--- src/rtl/serial_rx_ctrl.sv ---
// Bit-serial receive controller: start/8 data/odd parity/stop framing
// into a show-ahead FIFO drained through a valid/ready port.
module serial_rx_ctrl #(
    parameter int DEPTH     = 4,
    parameter int PARITY_EN = 1
) (
    input  logic                       clk,
    input  logic                       reset,
    input  logic                       in,
    input  logic                       rd_ready,
    output logic                       rd_valid,
    output logic [7:0]                 rd_data,
    output logic [$clog2(DEPTH):0]     level,
    output logic                       frame_err,
    output logic                       parity_err,
    output logic                       overrun
);
    localparam int AW = $clog2(DEPTH);
    localparam int LW = AW + 1;

    typedef enum logic [2:0] {
        IDLE,
        DATA,
        PAR,
        STOP,
        RESYNC
    } state_t;

    state_t        state, state_n;
    logic [2:0]    cnt;
    logic [7:0]    shreg;
    logic          par_bit;

    logic [7:0]    mem [DEPTH];
    logic [AW-1:0] wptr, rptr;

    logic par_ok, stop_good, stop_bad_par, stop_frame;
    logic push_req, push, pop;

    always_comb begin
        state_n = state;
        unique case (state)
            IDLE:    if (!in) state_n = DATA;
            DATA:    if (cnt == 3'd7) state_n = (PARITY_EN != 0) ? PAR : STOP;
            PAR:     state_n = STOP;
            STOP:    state_n = in ? IDLE : RESYNC;
            RESYNC:  if (in) state_n = IDLE;
            default: state_n = IDLE;
        endcase
    end

    // Odd parity: data bits plus parity bit must XOR to one
    assign par_ok       = (PARITY_EN == 0) || ((^shreg) ^ par_bit);
    assign stop_good    = (state == STOP) && in && par_ok;
    assign stop_bad_par = (state == STOP) && in && !par_ok;
    assign stop_frame   = (state == STOP) && !in;

    assign rd_valid = (level != '0);
    assign rd_data  = mem[rptr];
    assign pop      = rd_valid && rd_ready;
    assign push_req = stop_good;
    assign push     = push_req && ((level < LW'(DEPTH)) || pop);

    always_ff @(posedge clk or posedge reset) begin
        if (reset) begin
            state   <= IDLE;
            cnt     <= '0;
            shreg   <= '0;
            par_bit <= 1'b0;
        end else begin
            state <= state_n;
            unique case (state)
                IDLE: cnt <= '0;
                DATA: begin
                    shreg <= {in, shreg[7:1]};
                    cnt   <= cnt + 3'd1;
                end
                PAR:     par_bit <= in;
                default: ;
            endcase
        end
    end

    always_ff @(posedge clk or posedge reset) begin
        if (reset) begin
            frame_err  <= 1'b0;
            parity_err <= 1'b0;
            overrun    <= 1'b0;
        end else begin
            frame_err  <= stop_frame;
            parity_err <= stop_bad_par;
            overrun    <= push_req && !push;
        end
    end

    always_ff @(posedge clk or posedge reset) begin
        if (reset) begin
            wptr  <= '0;
            rptr  <= '0;
            level <= '0;
            for (int i = 0; i < DEPTH; i++) mem[i] <= '0;
        end else begin
            if (push) begin
                mem[wptr] <= shreg;
                wptr      <= wptr + AW'(1);
            end
            if (pop) rptr <= rptr + AW'(1);
            if (push && !pop)      level <= level + LW'(1);
            else if (pop && !push) level <= level - LW'(1);
        end
    end
endmodule
--- config.mk ---
export PLATFORM = asap7
export DESIGN_NAME = serial_rx_ctrl
export DESIGN_NICKNAME = d
export VERILOG_FILES = /design/src/rtl/serial_rx_ctrl.sv
export SDC_FILE = /design/constraint.sdc
export NUM_CORES = 1
export LEC_CHECK = 0
export ABC_AREA = 1
export CAP_MARGIN = 20
export CORE_MARGIN = 1
export CORE_UTILIZATION = 40
export CORNER = BC
export CTS_BUF_LIST = BUFx2_ASAP7_75t_R BUFx4_ASAP7_75t_R BUFx8_ASAP7_75t_R
export DETAILED_ROUTE_END_ITERATION = 8
export DONT_BUFFER_PORTS = 1
export HOLD_SLACK_MARGIN = 10.0
export SYNTH_ARGS = -nofsm -noshare
export SYNTH_HDL_FRONTEND = slang
export SYNTH_SLANG_ARGS = --single-unit
export TNS_END_PERCENT = 20
--- constraint.sdc ---
# times in ps, capacitances in fF
create_clock -name clk -period 260 [get_ports clk]
set_input_delay 39 -clock clk [delete_from_list [all_inputs] [get_ports clk]]
set_output_delay 39 -clock clk [all_outputs]
set_load 10 [all_outputs]
--- asap7_excerpts/config.mk ---
# Excerpt of asap7/config.mk
# A value set with ?= is a default, which the design's own settings replace.
export DONT_USE_CELLS          = *x1p*_ASAP7* *xp*_ASAP7*
export DONT_USE_CELLS          += SDF* ICG*
export PLACE_DENSITY ?= 0.60
export MIN_ROUTING_LAYER       ?= M2
export MIN_CLK_ROUTING_LAYER   ?= M4
export MAX_ROUTING_LAYER       ?= M7
--- asap7_excerpts/tech.lef ---
# Excerpt of asap7/lef/asap7_tech_1x_201209.lef
LAYER M1
  TYPE ROUTING ;
  DIRECTION VERTICAL ;
  PITCH 0.036 ;
  WIDTH 0.018 ;
END M1
LAYER M2
  TYPE ROUTING ;
  DIRECTION HORIZONTAL ;
  WIDTH 0.018 ;
  PITCH 0.045 0.036 ;
END M2
LAYER M3
  TYPE ROUTING ;
  DIRECTION VERTICAL ;
  PITCH 0.036 ;
  WIDTH 0.018 ;
END M3
LAYER M4
  TYPE ROUTING ;
  DIRECTION HORIZONTAL ;
  PITCH 0.048 ;
  WIDTH 0.024 ;
END M4
LAYER M5
  TYPE ROUTING ;
  DIRECTION VERTICAL ;
  PITCH 0.048 ;
  WIDTH 0.024 ;
END M5
LAYER M6
  TYPE ROUTING ;
  DIRECTION HORIZONTAL ;
  PITCH 0.064 ;
  WIDTH 0.032 ;
END M6
LAYER M7
  TYPE ROUTING ;
  DIRECTION VERTICAL ;
  PITCH 0.064 ;
  WIDTH 0.032 ;
  TYPE ROUTING ;
  DIRECTION VERTICAL ;
END M7
# Excerpt of asap7/lef/asap7sc7p5t_28_R_1x_220121a.lef
SITE asap7sc7p5t
  CLASS CORE ;
  SIZE 0.054 BY 0.270 ;
END asap7sc7p5t
--- asap7_excerpts/setRC.tcl ---
# Excerpt of asap7/setRC.tcl
# Resistance in kohm and capacitance in fF, per um of wire. Final timing uses extracted values instead.
set_layer_rc -layer M2 -resistance 4.62311E-02 -capacitance 1.84542E-01
set_layer_rc -layer M3 -resistance 3.63251E-02 -capacitance 1.53955E-01
set_layer_rc -layer M4 -resistance 2.03083E-02 -capacitance 1.89434E-01
set_layer_rc -layer M5 -resistance 1.93005E-02 -capacitance 1.71593E-01
set_layer_rc -layer M6 -resistance 1.18619E-02 -capacitance 1.76146E-01
set_layer_rc -layer M7 -resistance 1.25311E-02 -capacitance 1.47030E-01
set_wire_rc -signal -resistance 3.23151E-02 -capacitance 1.73323E-01
set_wire_rc -clock -resistance 5.13971E-02 -capacitance 1.44549E-01
--- asap7_excerpts/cells.lib ---
/* Parts of the Liberty data used for synthesis and timing (excerpt, values as in the source).
   Cells: for some kinds of gate, the type with the most total area after synthesis of the first
   run. Some cells of the worst setup path after synthesis of the first run are included. Delay
   tables are given for some arcs of that path, cut to the rows and columns near its slews and
   loads. Of an arc's conditions, only those that set its delay on the path are kept. All files have
   the units and conditions of the first. Everything else is left out. */
/* asap7/lib/NLDM/asap7sc7p5t_AO_RVT_FF_nldm_211120.lib.gz */
library (asap7sc7p5t_AO_RVT_FF_nldm_211120) {
  delay_model : table_lookup;
  capacitive_load_unit (1,ff);
  leakage_power_unit : "1pW";
  time_unit : "1ps";
  voltage_unit : "1V";
  nom_temperature : 0;
  nom_voltage : 0.77;
  operating_conditions (PVT_0P77V_0C) {
    process : 1;
    temperature : 0;
    voltage : 0.77;
  }
  lu_table_template (delay_template_7x7_x1) {
    variable_1 : input_net_transition;
    variable_2 : total_output_net_capacitance;
  }
  cell (AO21x1_ASAP7_75t_R) {
    area : 0.08748;
    leakage_power () {
      value : 82.0151;
    }
    pin (Y) {
      direction : output;
      function : "(A1 * A2) + (B)";
      max_capacitance : 46.08;
    }
    pin (A1) {
      direction : input;
      capacitance : 0.620008;
      rise_capacitance : 0.620008;
      fall_capacitance : 0.611597;
    }
    pin (A2) {
      direction : input;
      capacitance : 0.634173;
      rise_capacitance : 0.634173;
      fall_capacitance : 0.634001;
    }
    pin (B) {
      direction : input;
      capacitance : 0.634463;
      rise_capacitance : 0.626818;
      fall_capacitance : 0.634463;
    }
  }
  cell (AOI21x1_ASAP7_75t_R) {
    area : 0.11664;
    pin (Y) {
      direction : output;
      function : "(!A1 * !B) + (!A2 * !B)";
      max_capacitance : 23.04;
      timing () {
        related_pin : "B";
        timing_sense : negative_unate;
        timing_type : combinational;
        when : "(A1 * !A2)";
        cell_rise (delay_template_7x7_x1) {
          index_1 ("10, 20, 40");
          index_2 ("0.36, 0.72, 1.44");
          values ( \
            "8.05003, 9.04459, 10.9626", \
            "10.1169, 11.4443, 13.8547", \
            "12.9424, 14.6526, 17.8209" \
          );
        }
      }
    }
    pin (A1) {
      direction : input;
      capacitance : 1.23979;
      rise_capacitance : 1.22328;
      fall_capacitance : 1.23979;
    }
    pin (A2) {
      direction : input;
      capacitance : 1.08977;
      rise_capacitance : 1.08884;
      fall_capacitance : 1.08977;
    }
    pin (B) {
      direction : input;
      capacitance : 1.24162;
      rise_capacitance : 1.24162;
      fall_capacitance : 1.23913;
    }
  }
}
/* asap7/lib/NLDM/asap7sc7p5t_INVBUF_RVT_FF_nldm_220122.lib.gz */
library (asap7sc7p5t_INVBUF_RVT_FF_nldm_211120) {
  lu_table_template (delay_template_7x7_x1) {
    variable_1 : input_net_transition;
    variable_2 : total_output_net_capacitance;
  }
  cell (INVx1_ASAP7_75t_R) {
    area : 0.04374;
    leakage_power () {
      value : 32.6162;
    }
    pin (Y) {
      direction : output;
      function : "!A";
      max_capacitance : 46.08;
      timing () {
        related_pin : "A";
        timing_sense : negative_unate;
        timing_type : combinational;
        cell_rise (delay_template_7x7_x1) {
          index_1 ("10, 20, 40");
          index_2 ("0.72, 1.44");
          values ( \
            "6.61307, 8.77241", \
            "8.68634, 11.5546", \
            "11.5826, 15.3862" \
          );
        }
      }
    }
    pin (A) {
      direction : input;
      capacitance : 0.683716;
      rise_capacitance : 0.683678;
      fall_capacitance : 0.683716;
    }
  }
}
/* asap7/lib/NLDM/asap7sc7p5t_OA_RVT_FF_nldm_211120.lib.gz */
library (asap7sc7p5t_OA_RVT_FF_nldm_211120) {
  cell (OAI21x1_ASAP7_75t_R) {
    area : 0.11664;
    leakage_power () {
      value : 91.5746;
    }
    pin (Y) {
      direction : output;
      function : "(!A1 * !A2) + (!B)";
      max_capacitance : 46.08;
    }
    pin (A1) {
      direction : input;
      capacitance : 1.23921;
      rise_capacitance : 1.23921;
      fall_capacitance : 1.22492;
    }
    pin (A2) {
      direction : input;
      capacitance : 1.07892;
      rise_capacitance : 1.07761;
      fall_capacitance : 1.07892;
    }
    pin (B) {
      direction : input;
      capacitance : 1.37889;
      rise_capacitance : 1.37827;
      fall_capacitance : 1.37889;
    }
  }
}
/* asap7/lib/NLDM/asap7sc7p5t_SIMPLE_RVT_FF_nldm_211120.lib.gz */
library (asap7sc7p5t_SIMPLE_RVT_FF_nldm_250407) {
  lu_table_template (delay_template_7x7) {
    variable_1 : input_net_transition;
    variable_2 : total_output_net_capacitance;
  }
  cell (AND2x2_ASAP7_75t_R) {
    area : 0.08748;
    pin (Y) {
      direction : output;
      function : "(A * B)";
      max_capacitance : 92.16;
      timing () {
        related_pin : "A";
        timing_sense : positive_unate;
        timing_type : combinational;
        cell_fall (delay_template_7x7) {
          index_1 ("20, 40, 80, 160");
          index_2 ("1.44, 2.88");
          values ( \
            "19.8157, 22.0731", \
            "25.0816, 27.4386", \
            "32.54, 35.0937", \
            "43.3031, 46.1448" \
          );
        }
      }
    }
    pin (A) {
      direction : input;
      capacitance : 0.565527;
      rise_capacitance : 0.565527;
      fall_capacitance : 0.554236;
    }
    pin (B) {
      direction : input;
      capacitance : 0.577011;
      rise_capacitance : 0.576139;
      fall_capacitance : 0.577011;
    }
  }
  cell (FAx1_ASAP7_75t_R) {
    area : 0.20412;
    pin (CON) {
      direction : output;
      function : "(!A * !B) + (!A * !CI) + (!B * !CI)";
      max_capacitance : 46.08;
      timing () {
        related_pin : "CI";
        timing_sense : negative_unate;
        timing_type : combinational;
        when : "(!A * B)";
        cell_rise (delay_template_7x7) {
          index_1 ("20, 40");
          index_2 ("0.72, 1.44");
          values ( \
            "17.9819, 21.8717", \
            "23.0376, 27.7676" \
          );
        }
      }
    }
    pin (SN) {
      direction : output;
      function : "(A * B * !CI) + (A * !B * CI) + (!A * B * CI) + (!A * !B * !CI)";
      max_capacitance : 46.08;
    }
    pin (A) {
      direction : input;
      capacitance : 2.04328;
      rise_capacitance : 2.04328;
      fall_capacitance : 2.0414;
    }
    pin (B) {
      direction : input;
      capacitance : 2.24198;
      rise_capacitance : 2.23871;
      fall_capacitance : 2.24198;
    }
    pin (CI) {
      direction : input;
      capacitance : 1.65129;
      rise_capacitance : 1.64904;
      fall_capacitance : 1.65129;
    }
  }
  cell (NAND2x1_ASAP7_75t_R) {
    area : 0.08748;
    cell_leakage_power : 73.0228;
    leakage_power () {
      value : 73.0228;
    }
    pin (Y) {
      direction : output;
      function : "(!A) + (!B)";
      max_capacitance : 46.08;
    }
    pin (A) {
      direction : input;
      capacitance : 1.07898;
      rise_capacitance : 1.07898;
      fall_capacitance : 1.04531;
    }
    pin (B) {
      direction : input;
      capacitance : 1.08055;
      rise_capacitance : 1.07894;
      fall_capacitance : 1.08055;
    }
  }
  cell (NAND3x1_ASAP7_75t_R) {
    area : 0.16038;
    pin (Y) {
      direction : output;
      function : "(!A) + (!B) + (!C)";
      max_capacitance : 46.08;
      timing () {
        related_pin : "C";
        timing_sense : negative_unate;
        timing_type : combinational;
        cell_fall (delay_template_7x7) {
          index_1 ("5, 10, 20");
          index_2 ("1.44, 2.88, 5.76");
          values ( \
            "8.27248, 11.1331, 16.8085", \
            "9.1449, 12.0275, 17.721", \
            "10.2471, 13.3538, 19.1891" \
          );
        }
      }
    }
    pin (A) {
      direction : input;
      capacitance : 1.42068;
      rise_capacitance : 1.41627;
      fall_capacitance : 1.42068;
    }
    pin (B) {
      direction : input;
      capacitance : 1.38196;
      rise_capacitance : 1.38196;
      fall_capacitance : 1.33708;
    }
    pin (C) {
      direction : input;
      capacitance : 1.33341;
      rise_capacitance : 1.33341;
      fall_capacitance : 1.28371;
    }
  }
  cell (XOR2x2_ASAP7_75t_R) {
    area : 0.16038;
    pin (Y) {
      direction : output;
      function : "(A * !B) + (!A * B)";
      max_capacitance : 92.16;
      timing () {
        related_pin : "A";
        timing_sense : non_unate;
        timing_type : combinational;
        cell_rise (delay_template_7x7) {
          index_1 ("10, 20");
          index_2 ("1.44, 2.88");
          values ( \
            "24.9618, 27.5928", \
            "27.5547, 30.1879" \
          );
        }
      }
    }
    pin (A) {
      direction : input;
      capacitance : 0.995826;
      rise_capacitance : 0.918719;
      fall_capacitance : 0.995826;
    }
    pin (B) {
      direction : input;
      capacitance : 1.08174;
      rise_capacitance : 1.08174;
      fall_capacitance : 1.0752;
    }
  }
}
/* asap7/lib/NLDM/asap7sc7p5t_SEQ_RVT_FF_nldm_220123.lib */
library (asap7sc7p5t_SEQ_RVT_FF_nldm_220123) {
  lu_table_template (delay_template_7x7) {
    variable_1 : input_net_transition;
    variable_2 : total_output_net_capacitance;
  }
  cell (DFFASRHQNx1_ASAP7_75t_R) {
    area : 0.37908;
    leakage_power () {
      value : 190.671;
    }
    pin (QN) {
      direction : output;
      function : "IQN";
      max_capacitance : 46.08;
      timing () {
        related_pin : "CLK";
        timing_sense : non_unate;
        timing_type : rising_edge;
        cell_rise (delay_template_7x7) {
          index_1 ("5, 10, 20");
          index_2 ("0.72, 1.44");
          values ( \
            "36.9439, 40.4758", \
            "38.459, 42.001", \
            "41.1668, 44.7092" \
          );
        }
      }
    }
    pin (CLK) {
      direction : input;
      capacitance : 0.503152;
      rise_capacitance : 0.503152;
      fall_capacitance : 0.502958;
    }
    pin (D) {
      direction : input;
      capacitance : 0.623429;
      rise_capacitance : 0.623429;
      fall_capacitance : 0.620511;
    }
    pin (RESETN) {
      direction : input;
      capacitance : 0.802909;
      rise_capacitance : 0.802909;
      fall_capacitance : 0.800303;
    }
    pin (SETN) {
      direction : input;
      capacitance : 1.16446;
      rise_capacitance : 1.16211;
      fall_capacitance : 1.16446;
    }
    ff (IQN,IQNN) {
      clear : "!SETN";
      clocked_on : "CLK";
      next_state : "!D";
      preset : "!RESETN";
    }
  }
}
* The excerpt's cells in the synthesized netlist of the first run *
instances and area
  library cell      count  area of all instances (um2)
  DFFASRHQNx1       57     21.608
  AO21x1            73     6.386
  OAI21x1           36     4.199
  INVx1             39     1.706
  NAND2x1           14     1.225
  XOR2x2            7      1.123
  AND2x2            9      0.787
  NAND3x1           3      0.481
  AOI21x1           3      0.350
  FAx1              1      0.204
  other types (16)  68     7.100
  total             310    45.169

* Slew, load and delay along the worst setup path after synthesis of the first run *
OpenSTA, ideal clock, no wires.

launch
  path kind = register -> register
  clock arrival at the launching flip-flop = 0.0 ps

arcs
  library cell  arc        edge in and out  input transition (ps)  output load (fF)  cell delay (ps)  output arrival (ps)
  DFFASRHQNx1   CLK -> QN  rise -> rise     0.0                    0.68              35.3             35.3
  INVx1         A -> Y     rise -> fall     13.2                   13.77             37.5             72.7
  OR3x1         A -> Y     fall -> fall     68.5                   11.21             59.0             131.7
  AND2x2        A -> Y     fall -> fall     59.0                   2.72              30.8             162.6
  INVx1         A -> Y     fall -> rise     11.9                   1.33              9.0              171.5
  NAND3x1       C -> Y     rise -> fall     11.2                   4.90              16.2             187.7
  FAx1          CI -> CON  fall -> rise     28.5                   0.68              19.9             207.7
  INVx1         A -> Y     rise -> fall     37.3                   1.24              11.6             219.3
  AOI21x1       B -> Y     fall -> rise     14.4                   0.92              10.7             230.0
  XOR2x2        A -> Y     rise -> rise     14.4                   0.62              24.6             254.6

at the end point
  data arrival time = 254.6 ps
  required time = 245.3 ps
  slack = -9.3 ps

==> flow_summary.toml, run 1 <==
[synth]
yosysUniqueCellTypes = 26
synthCells = 310
yosysMostFrequentCell = "AO21x1"
async_flop_share_pct = 100.0
yosys-top-cells-area = "DFFASRHQNx1 48%, AO21x1 14%, OAI21x1 9.3%"
yosys_register_bits = 57
yosysWarningCount = 1
synth-seq-area-share_pct = 47.84
yosys.area.top_type = "DFFASRHQNx1"
synth_top_area_share_pct = 47.84
syn_area_per_cell_um2 = 0.1457
synthTopCellsByCount = "73 x AO21x1, 57 x DFFASRHQNx1, 39 x INVx1"
synth_area_um2 = 45.17
ys.flop_type = "DFFASRHQNx1"

[global_route]
grt_max_degree = 42
grt_usage_pct = 6.542
grt_first_pass_wirelength_mm = 1.344
gr-total-overflow = 0
grt_pass1_vias = 2768

[die]
die_width_um = 12.63
die-height_um = 12.63
io_pins = 19
rows = 39
dieArea_um2 = 159.4
start_util_pct = 40.53
core_area_um2 = 111.5

[worst_setup_path]
r2r_cells = 9
crit_fanout = 15
endpoint_kind = "register"
arrival_ps = 279
r2r_end = "mem[23]"
r2r_start = "shreg[2]"
crit_path_start_kind = "register"
ff2ff_setup_slack_ps = 12
cp.required_ps = 290
crit_type = "reg -> reg"

[power_and_ir_drop]
power_leakage_nw = 26.81
ir_drop_mv = 11.83
cellPowerDensity_nw_per_um2 = 38200
finalPower_mw = 2.020

[sta]
tightest_slew_ps = 105.4
fin_setup_tns_ps = 0
hold_viol = 0
fmax_ghz = 4.031
min_period_ps = 248.1
maxSlewViolCount = 0
rsz0062_at_grt = "no"
finalSetupViolations = 0
skew_ps = 4.822
worst_slack_ps = 11.90
post-route-period-util_pct = 95.42
slew_headroom_pct = 67.06

[finish]
nFillCells = 587
drive_gt1_share_pct = 21.75
diodes = 0
nets = 400
multi_input_area_um2 = 19.97
final_util_pct = 47.45
area_delta_synth_final_pct = 17.08
seq_area_um2 = 21.61

[min_path]
hp-start = "rd_ready"
whs_path_depth = 2
min_to = "rptr[0]"
min_path_type = "in -> reg"

[drt]
viasPerCell = 6.192
drc = 0
drt-wirelength-per-cell_um = 1.680
dr.first_iter.drc_count = 52
wl_um = 803
ant_nets = 0
num_vias = 2960
drt-pass1-iter-count = 3

[clock_tree]
worstSkewPairLatency_ps = 45
clock_sinks = 57
clk_pin_slew_ps = 22
htreeDepth = 3
cts_tree = "built"
clock_path_buffers = 2
cts-root-buf = "BUFx2"
numCtsBuffers = 9

[place]
port_buffers = 0
dp_hpwl_um = 581.6
pre_cts_ws_ps = 4.479
gp_congestion = 0.5365

[outcome]
outcome = "finished clean"

[job]
maxCapViolCount = 0
-- area by class of cell --
class                           instances  share of cell area (%)
Sequential cell                        57                   40.86
Multi-Input combinational cell        194                   37.77
Timing Repair Buffer                   37                   7.003
Tie cell                               57                   4.715
Tap cell                               78                   4.301
Inverter                               39                   3.253
Clock buffer                           12                   1.654
Clock inverter                          4                  0.4411
-- where the power goes --
group / switching, mW / internal (mW) / total [mW]
registers: 0.0934 / 0.495 / 0.589
logic: 0.710 / 0.538 / 1.25
clock network: 0.118 / 0.0650 / 0.183
-- sequential cells by signal, indices dropped and copies added (netlist names) --
signal,cells
mem,32
cnt,3
shreg,8
parity_err,1
wptr,2
frame_err,1
rptr,2
overrun,1
level,3
state,3
par_bit,1
-- worst max-delay path, stage by stage, from the launching register on --
cell and delay [ps]:
DFFASRHQNx1 59, XOR2x1 30, NAND2x1 16, NAND3x1 15, NAND3x1 11, AOI21x1 17, AND2x4 26, BUFx3 23
NAND2x2 17, OAI21x1 12
-- layer usage --
layer / GRT usage [%] / part of all wire [%] / wire [µm]
M3: 13.37 / 52 / 417
M2: 14.74 / 39 / 317
M5: 2.013 / 2.4 / 19
M7: 0 / 0 / 0
M4: 1.875 / 6.1 / 49
M6: 0 / 0 / 0
-- worst max path at each step --
stage / startpoint / to / slack (ps)
5_1_grt: shreg[2] / mem[19] / 4
3_3_place_gp: shreg[2] / wptr[1] / 9
4_1_cts: rptr[1] / rd_data[7] / 9
3_5_place_dp: shreg[3] / wptr[1] / 4
2_1_floorplan: level[0] / level[2] / 2
6_report: shreg[2] / mem[23] / 12
-- cell usage in the layout, fill, tap and decap left out, drive strengths merged, types with 2 or more instances in the layout --
master / count
AND2: 10
AND3: 12
AND4: 2
AO21: 73
AOI21: 3
BUF: 49
DFFASRHQN: 57
INV: 43
NAND2: 20
NAND3: 3
NOR2: 14
OA21: 4
OAI21: 36
TIEHI: 57
XNOR2: 3
XOR2: 9
-- cell families after synthesis --
group | after synthesis | share of synthesized area (%)
AOI/OAI and AO/OA | 118 | 25.63
xor gates and xnor gates | 12 | 4.325
adders and majority gates | 1 | 0.4519
and+or+nand+nor | 63 | 13.65
other | 1 | 0.09684
DFF | 57 | 47.84
buffers and inverters | 58 | 8.005
-- per-stage QoR --
step                      cells  area, µm²  hold WS (ps)
final                       478      52.88         13.71
after global routing        478      52.88         10.12
after CTS                   478      52.87         12.16
after detailed placement    454      51.06         43.15
after global placement      454      51.06         42.92
after floorplan             366      47.63         41.92
-- what timing repair did --
item / in CTS / in global routing
resized for setup: 1 / 1
hold buffers: 4 / 0
setup buffers: 4 / 0
setup endpoints to repair: 5 / 5
hold endpoints to repair: 23 / 0
pin swaps: 1 / 0
No activity file was read; power rests on OpenSTA's default activity.
==> run 2: changes to the inputs <==
- REMOVE_ABC_BUFFERS: default -> 1
- SETUP_SLACK_MARGIN: default -> 50.0
==> run 2 against run 1 <==
Against the previous run:
- utilization up 1.8 points
- first-iteration DRC count down 1.9%
- sequential power is 0.7% lower
- final cell count increased by 2.9%
- critical path type unchanged
- critical endpoint is now level[2]
- highest routed layer unchanged
==> flow_summary.toml, run 2 (synthesized netlist as in run 1, its figures left out) <==
[outcome]
outcome = "finished clean"

[die]
rows = 39
die_width_um = 12.63
die-height_um = 12.63
io_pins = 19
core_area_um2 = 111.5
dieArea_um2 = 159.4
start_util_pct = 40.53

[worst_setup_path]
endpoint_kind = "register"
ff2ff_setup_slack_ps = 14
arrival_ps = 277
r2r_cells = 12
r2r_start = "shreg[3]"
startpoint = "shreg[3]"
crit_type = "reg -> reg"
crit_fanout = 4
cp.required_ps = 291
r2r_end = "level[2]"
crit_path_start_kind = "register"
setup.worst_path.end = "level[2]"

[finish]
nets = 414
layout_common_cells = "73 x AO21x1, 57 x DFFASRHQNx1, 57 x TIEHIx1, 37 x INVx1, 36 x OAI21x1"
diodes = 0
seq_area_um2 = 21.61
final_common_cell = "AO21x1"
largestRegisters = "mem x32, shreg x8"
regMostFlops = "mem"
drive_gt1_share_pct = 24.64
final_area_um2 = 54.91
largest_reg_flops = 32
multi_input_area_um2 = 20.09
nFillCells = 596
area_delta_synth_final_pct = 21.56

[clock_tree]
clk_pin_slew_ps = 20
clock_sinks = 57
worstSkewPairLatency_ps = 45
clock_path_buffers = 2
cts-root-buf = "BUFx2"
cts_tree = "built"
numCtsBuffers = 9
htreeDepth = 3

[sta]
rsz0062_at_grt = "yes"
slew_headroom_pct = 58.72
skew_ps = 3.725
min_period_ps = 245.8
post-route-period-util_pct = 94.54
maxSlewViolCount = 0
finalSetupViolations = 0
hold_viol = 0
tightest_slew_ps = 132.1
fmax_ghz = 4.068

[power_and_ir_drop]
ir_drop_mv = 13.23
cellPowerDensity_nw_per_um2 = 38920
power_leakage_nw = 28.98
finalPower_mw = 2.137

[drt]
wl_um = 825
viasPerCell = 6.114
dr.first_iter.drc_count = 51
num_vias = 3008
drc = 0
drt-pass1-iter-count = 2
ant_nets = 0
drt-wirelength-per-cell_um = 1.677

[global_route]
gr-total-overflow = 0
grt_max_degree = 58
m3_usage_pct = 13.09
grt_first_pass_wirelength_mm = 1.389
grt_most_used_layer = "M2"
grt_usage_pct = 6.762
grt_use_m2_pct = 16.15
m4_usage_pct = 1.455
grt_pass1_vias = 2798

[place]
gp_congestion = 0.5310
port_buffers = 0
dp_hpwl_um = 558.3
placed_cell_area_um2 = 50.93

[min_path]
min_path_type = "in -> reg"
whs_path_depth = 3

[job]
maxCapViolCount = 0
run 2: power by group:
part	internal (mW)	switching, mW	total (mW)
sequential	0.496	0.0896	0.585
combinational	0.601	0.738	1.34
clock	0.0933	0.119	0.213
run 2: per-layer routing:
layer | wire (µm) | part of all wire, %
M3 | 413 | 50
M5 | 23 | 2.8
M2 | 326 | 40
M7 | 0 | 0
M4 | 62 | 7.5
M6 | 0 | 0
run 2: critical path, cell delays in order, from the launching register on:
cell         delay (ps)
DFFASRHQNx1          54
BUFx3                19
XNOR2x2              25
NOR2x1                8
OAI21x1               9
NAND3x1              16
AOI21x1              11
BUFx3                18
NAND3x2              11
FAx1                 15
INVx1                12
AOI21x1               8
XOR2x2               25
run 2: how the worst min path moves through the flow:
stage                        start   endpoint  slack [ps]
after detailed placement        in    par_bit          43
after global routing            in  frame_err          14
after CTS                 rd_ready    rptr[0]          12
final                           in  frame_err          17
after floorplan                 in    par_bit          42
after global placement          in    par_bit          43
run 2: cell type report:
class	count	area share [%]
tie cells	57	4.541
clock buffers	13	2.098
flip-flops and latches	57	39.35
repair inverters	2	0.2390
inverters	39	3.213
multi-input cells	194	36.59
clock inverters	3	0.3186
repair buffers	49	9.506
well taps	78	4.142
run 2: what timing repair did:
action / CTS / global route
setup buffers: 9 / 6
resized for setup: 17 / 7
pin swaps: 9 / 10
gates cloned: 3 / 0
hold endpoints to repair: 7 / 1
hold buffers: 3 / 1
endpoints found under the setup margin: 45 / 45
run 2: through the flow:
step | TNS, ps | hold slack (ps) | setup slack, ps | utilization (%) | instances
after floorplan | -400.9 | 41.92 | -25.30 | - | 347
after global placement | 0 | 42.81 | 11.43 | 45.70 | 454
after detailed placement | 0 | 43.00 | 8.453 | 45.70 | 454
after CTS | 0 | 11.92 | 15.05 | 48.53 | 485
after global routing | 0 | 14.14 | 8.072 | 49.27 | 492
final | 0 | 17.15 | 14.21 | 49.27 | 492
==> run 3: changes to the inputs <==
- clock period: 260 -> 210 ps (I/O delays scaled with it)
==> run 3 against run 2 <==
Against the previous run:
- the flow now finishes with violations (setup timing)
- total power grew 23%
- worst setup slack lost 46 ps
- combinational power grew 22%
- flip-flop and latch count is the same
- clock power grew 27%
- via count shrank 0.30%
- fmax grew 1.7%
==> flow_summary.toml, run 3 (synthesized netlist as in run 1, its figures left out) <==
[die]
dieArea_um2 = 159.4
start_util_pct = 40.53
io_pins = 19
core_area_um2 = 111.5
die_width_um = 12.63
die-height_um = 12.63
rows = 39

[sta]
holdWs_ps = 6.008
worst_slack_ps = -31.71
min_period_ps = 241.7
post-route-period-util_pct = 115.1
slew_headroom_pct = 52.98
hold_viol = 0
skew_ps = 3.632
tightest_slew_ps = 150.5
fin_setup_tns_ps = -1054
maxSlewViolCount = 0
finalSetupViolations = 45
fmax_ghz = 4.137
rsz0062_at_grt = "yes"

[power_and_ir_drop]
ir_drop_mv = 15.68
cellPowerDensity_nw_per_um2 = 47810
finalPower_mw = 2.624
power_leakage_nw = 29.60

[global_route]
gr-total-overflow = 0
grt_max_degree = 58
grt_pass1_vias = 2866
grt_first_pass_wirelength_mm = 1.373
grt_usage_pct = 6.593

[place]
gp_congestion = 0.5532
pre_cts_ws_ps = -32.28
port_buffers = 0
dp_hpwl_um = 590.8
placed_cell_area_um2 = 52.59

[drt]
ant_nets = 0
drt-pass1-iter-count = 2
dr.first_iter.drc_count = 83
num_vias = 2999
wl_um = 816
drt-wirelength-per-cell_um = 1.665
viasPerCell = 6.120
drc = 0

[worst_setup_path]
crit_path_frequent_cell = "OAI21x1"
crit_path_start_kind = "register"
setup.worst_path.end = "mem[19]"
cp.required_ps = 241
endpoint_kind = "register"
r2r_cells = 10
startpoint = "shreg[2]"
arrival_ps = 272
cpPeakStageDelay_ps = 55
crit_type = "reg -> reg"
ff2ff_setup_slack_ps = -32
path_cells = "BUFx3 > XNOR2x2 > NOR2x1 > OAI21x1 > NAND3x1 > AOI21x1 > AND2x2 > BUFx6f > NAND2x2 > OAI21x1"
critPathSlowestCell = "DFFASRHQNx1"
r2r_end = "mem[19]"
r2r_start = "shreg[2]"
crit_fanout = 13

[clock_tree]
htreeDepth = 3
cts_tree = "built"
worstSkewPairLatency_ps = 44
clk_pin_slew_ps = 21
clock_path_buffers = 2
clock_sinks = 57
cts-root-buf = "BUFx2"
numCtsBuffers = 9

[min_path]
min_path_type = "in -> async"

[finish]
final_area_um2 = 54.88
regMostFlops = "mem"
drive_gt1_share_pct = 24.27
layout_common_cells = "73 x AO21x1, 57 x DFFASRHQNx1, 57 x TIEHIx1, 38 x INVx1, 36 x OAI21x1"
nFillCells = 628
largestRegisters = "mem x32, shreg x8"
largest_reg_flops = 32
area_delta_synth_final_pct = 21.50
nets = 413
diodes = 0
final_common_cell = "AO21x1"

[job]
maxCapViolCount = 0

[outcome]
outcome = "finished with violations"
failed_checks = "setup timing"
[run 3: cell types whose count changed in the layout (fill, tap and decap cells not counted), sizes merged]
cell  previous run  this run
INV             44        42
[run 3: worst min-delay path by stage]
stage / from / endpoint / slack, ps
2_1_floorplan: in / par_bit / 34
4_1_cts: rd_ready / overrun / 10
3_3_place_gp: in / par_bit / 35
3_5_place_dp: in / par_bit / 36
6_report: reset / parity_err / 6
5_1_grt: in / shreg[7] / 10
[run 3: repair_timing]
item                                   in CTS  in global routing
resized for setup                          10                  1
setup buffers                               2                  0
setup endpoints to repair                  51                 53
cloned                                      0                  0
endpoints found under the hold margin       9                  0
pin swaps                                   6                  4
hold buffers                                4                  0
[run 3: power breakdown]
group          total, mW  internal [mW]  switching, mW
Combinational       1.63          0.727          0.906
Sequential         0.719          0.614          0.105
Clock              0.271          0.125          0.146
Total               2.62           1.47           1.16
[run 3: final cells by class]
class	instances	area, µm²	share of cell area, %
repair buffers	50	5.278	9.617
multi-input cells	194	20.15	36.72
tie cells	57	2.493	4.543
clock buffers	12	1.181	2.152
flip-flops and latches	57	21.61	39.37
clock inverters	3	0.1750	0.3188
inverters	39	1.720	3.135
well taps	78	2.274	4.145
[run 3: through the flow]
stage               util (%)  instances
finish                 49.24        490
global route           49.24        490
CTS                    49.22        490
detailed placement     47.19        469
global placement       47.19        469
floorplan                  -        347
[run 3: worst max-delay path: cells and delay by family, from the launching register on]
kind                   cells  cell delay, ps
AND/OR/NAND/NOR            4              67
flip-flops                 1              55
buffers and inverters      2              44
AO/OA/AOI/OAI              3              35
XOR/XNOR                   1              21
[run 3: metal layers]
metal  routed length (µm)  share of wire, %  GRT usage [%]
M7                      0                 0              0
M6                      0                 0              0
M5                     16               2.0          1.733
M4                     65               8.0          1.949
M3                    413                51          13.56
M2                    321                39          14.95
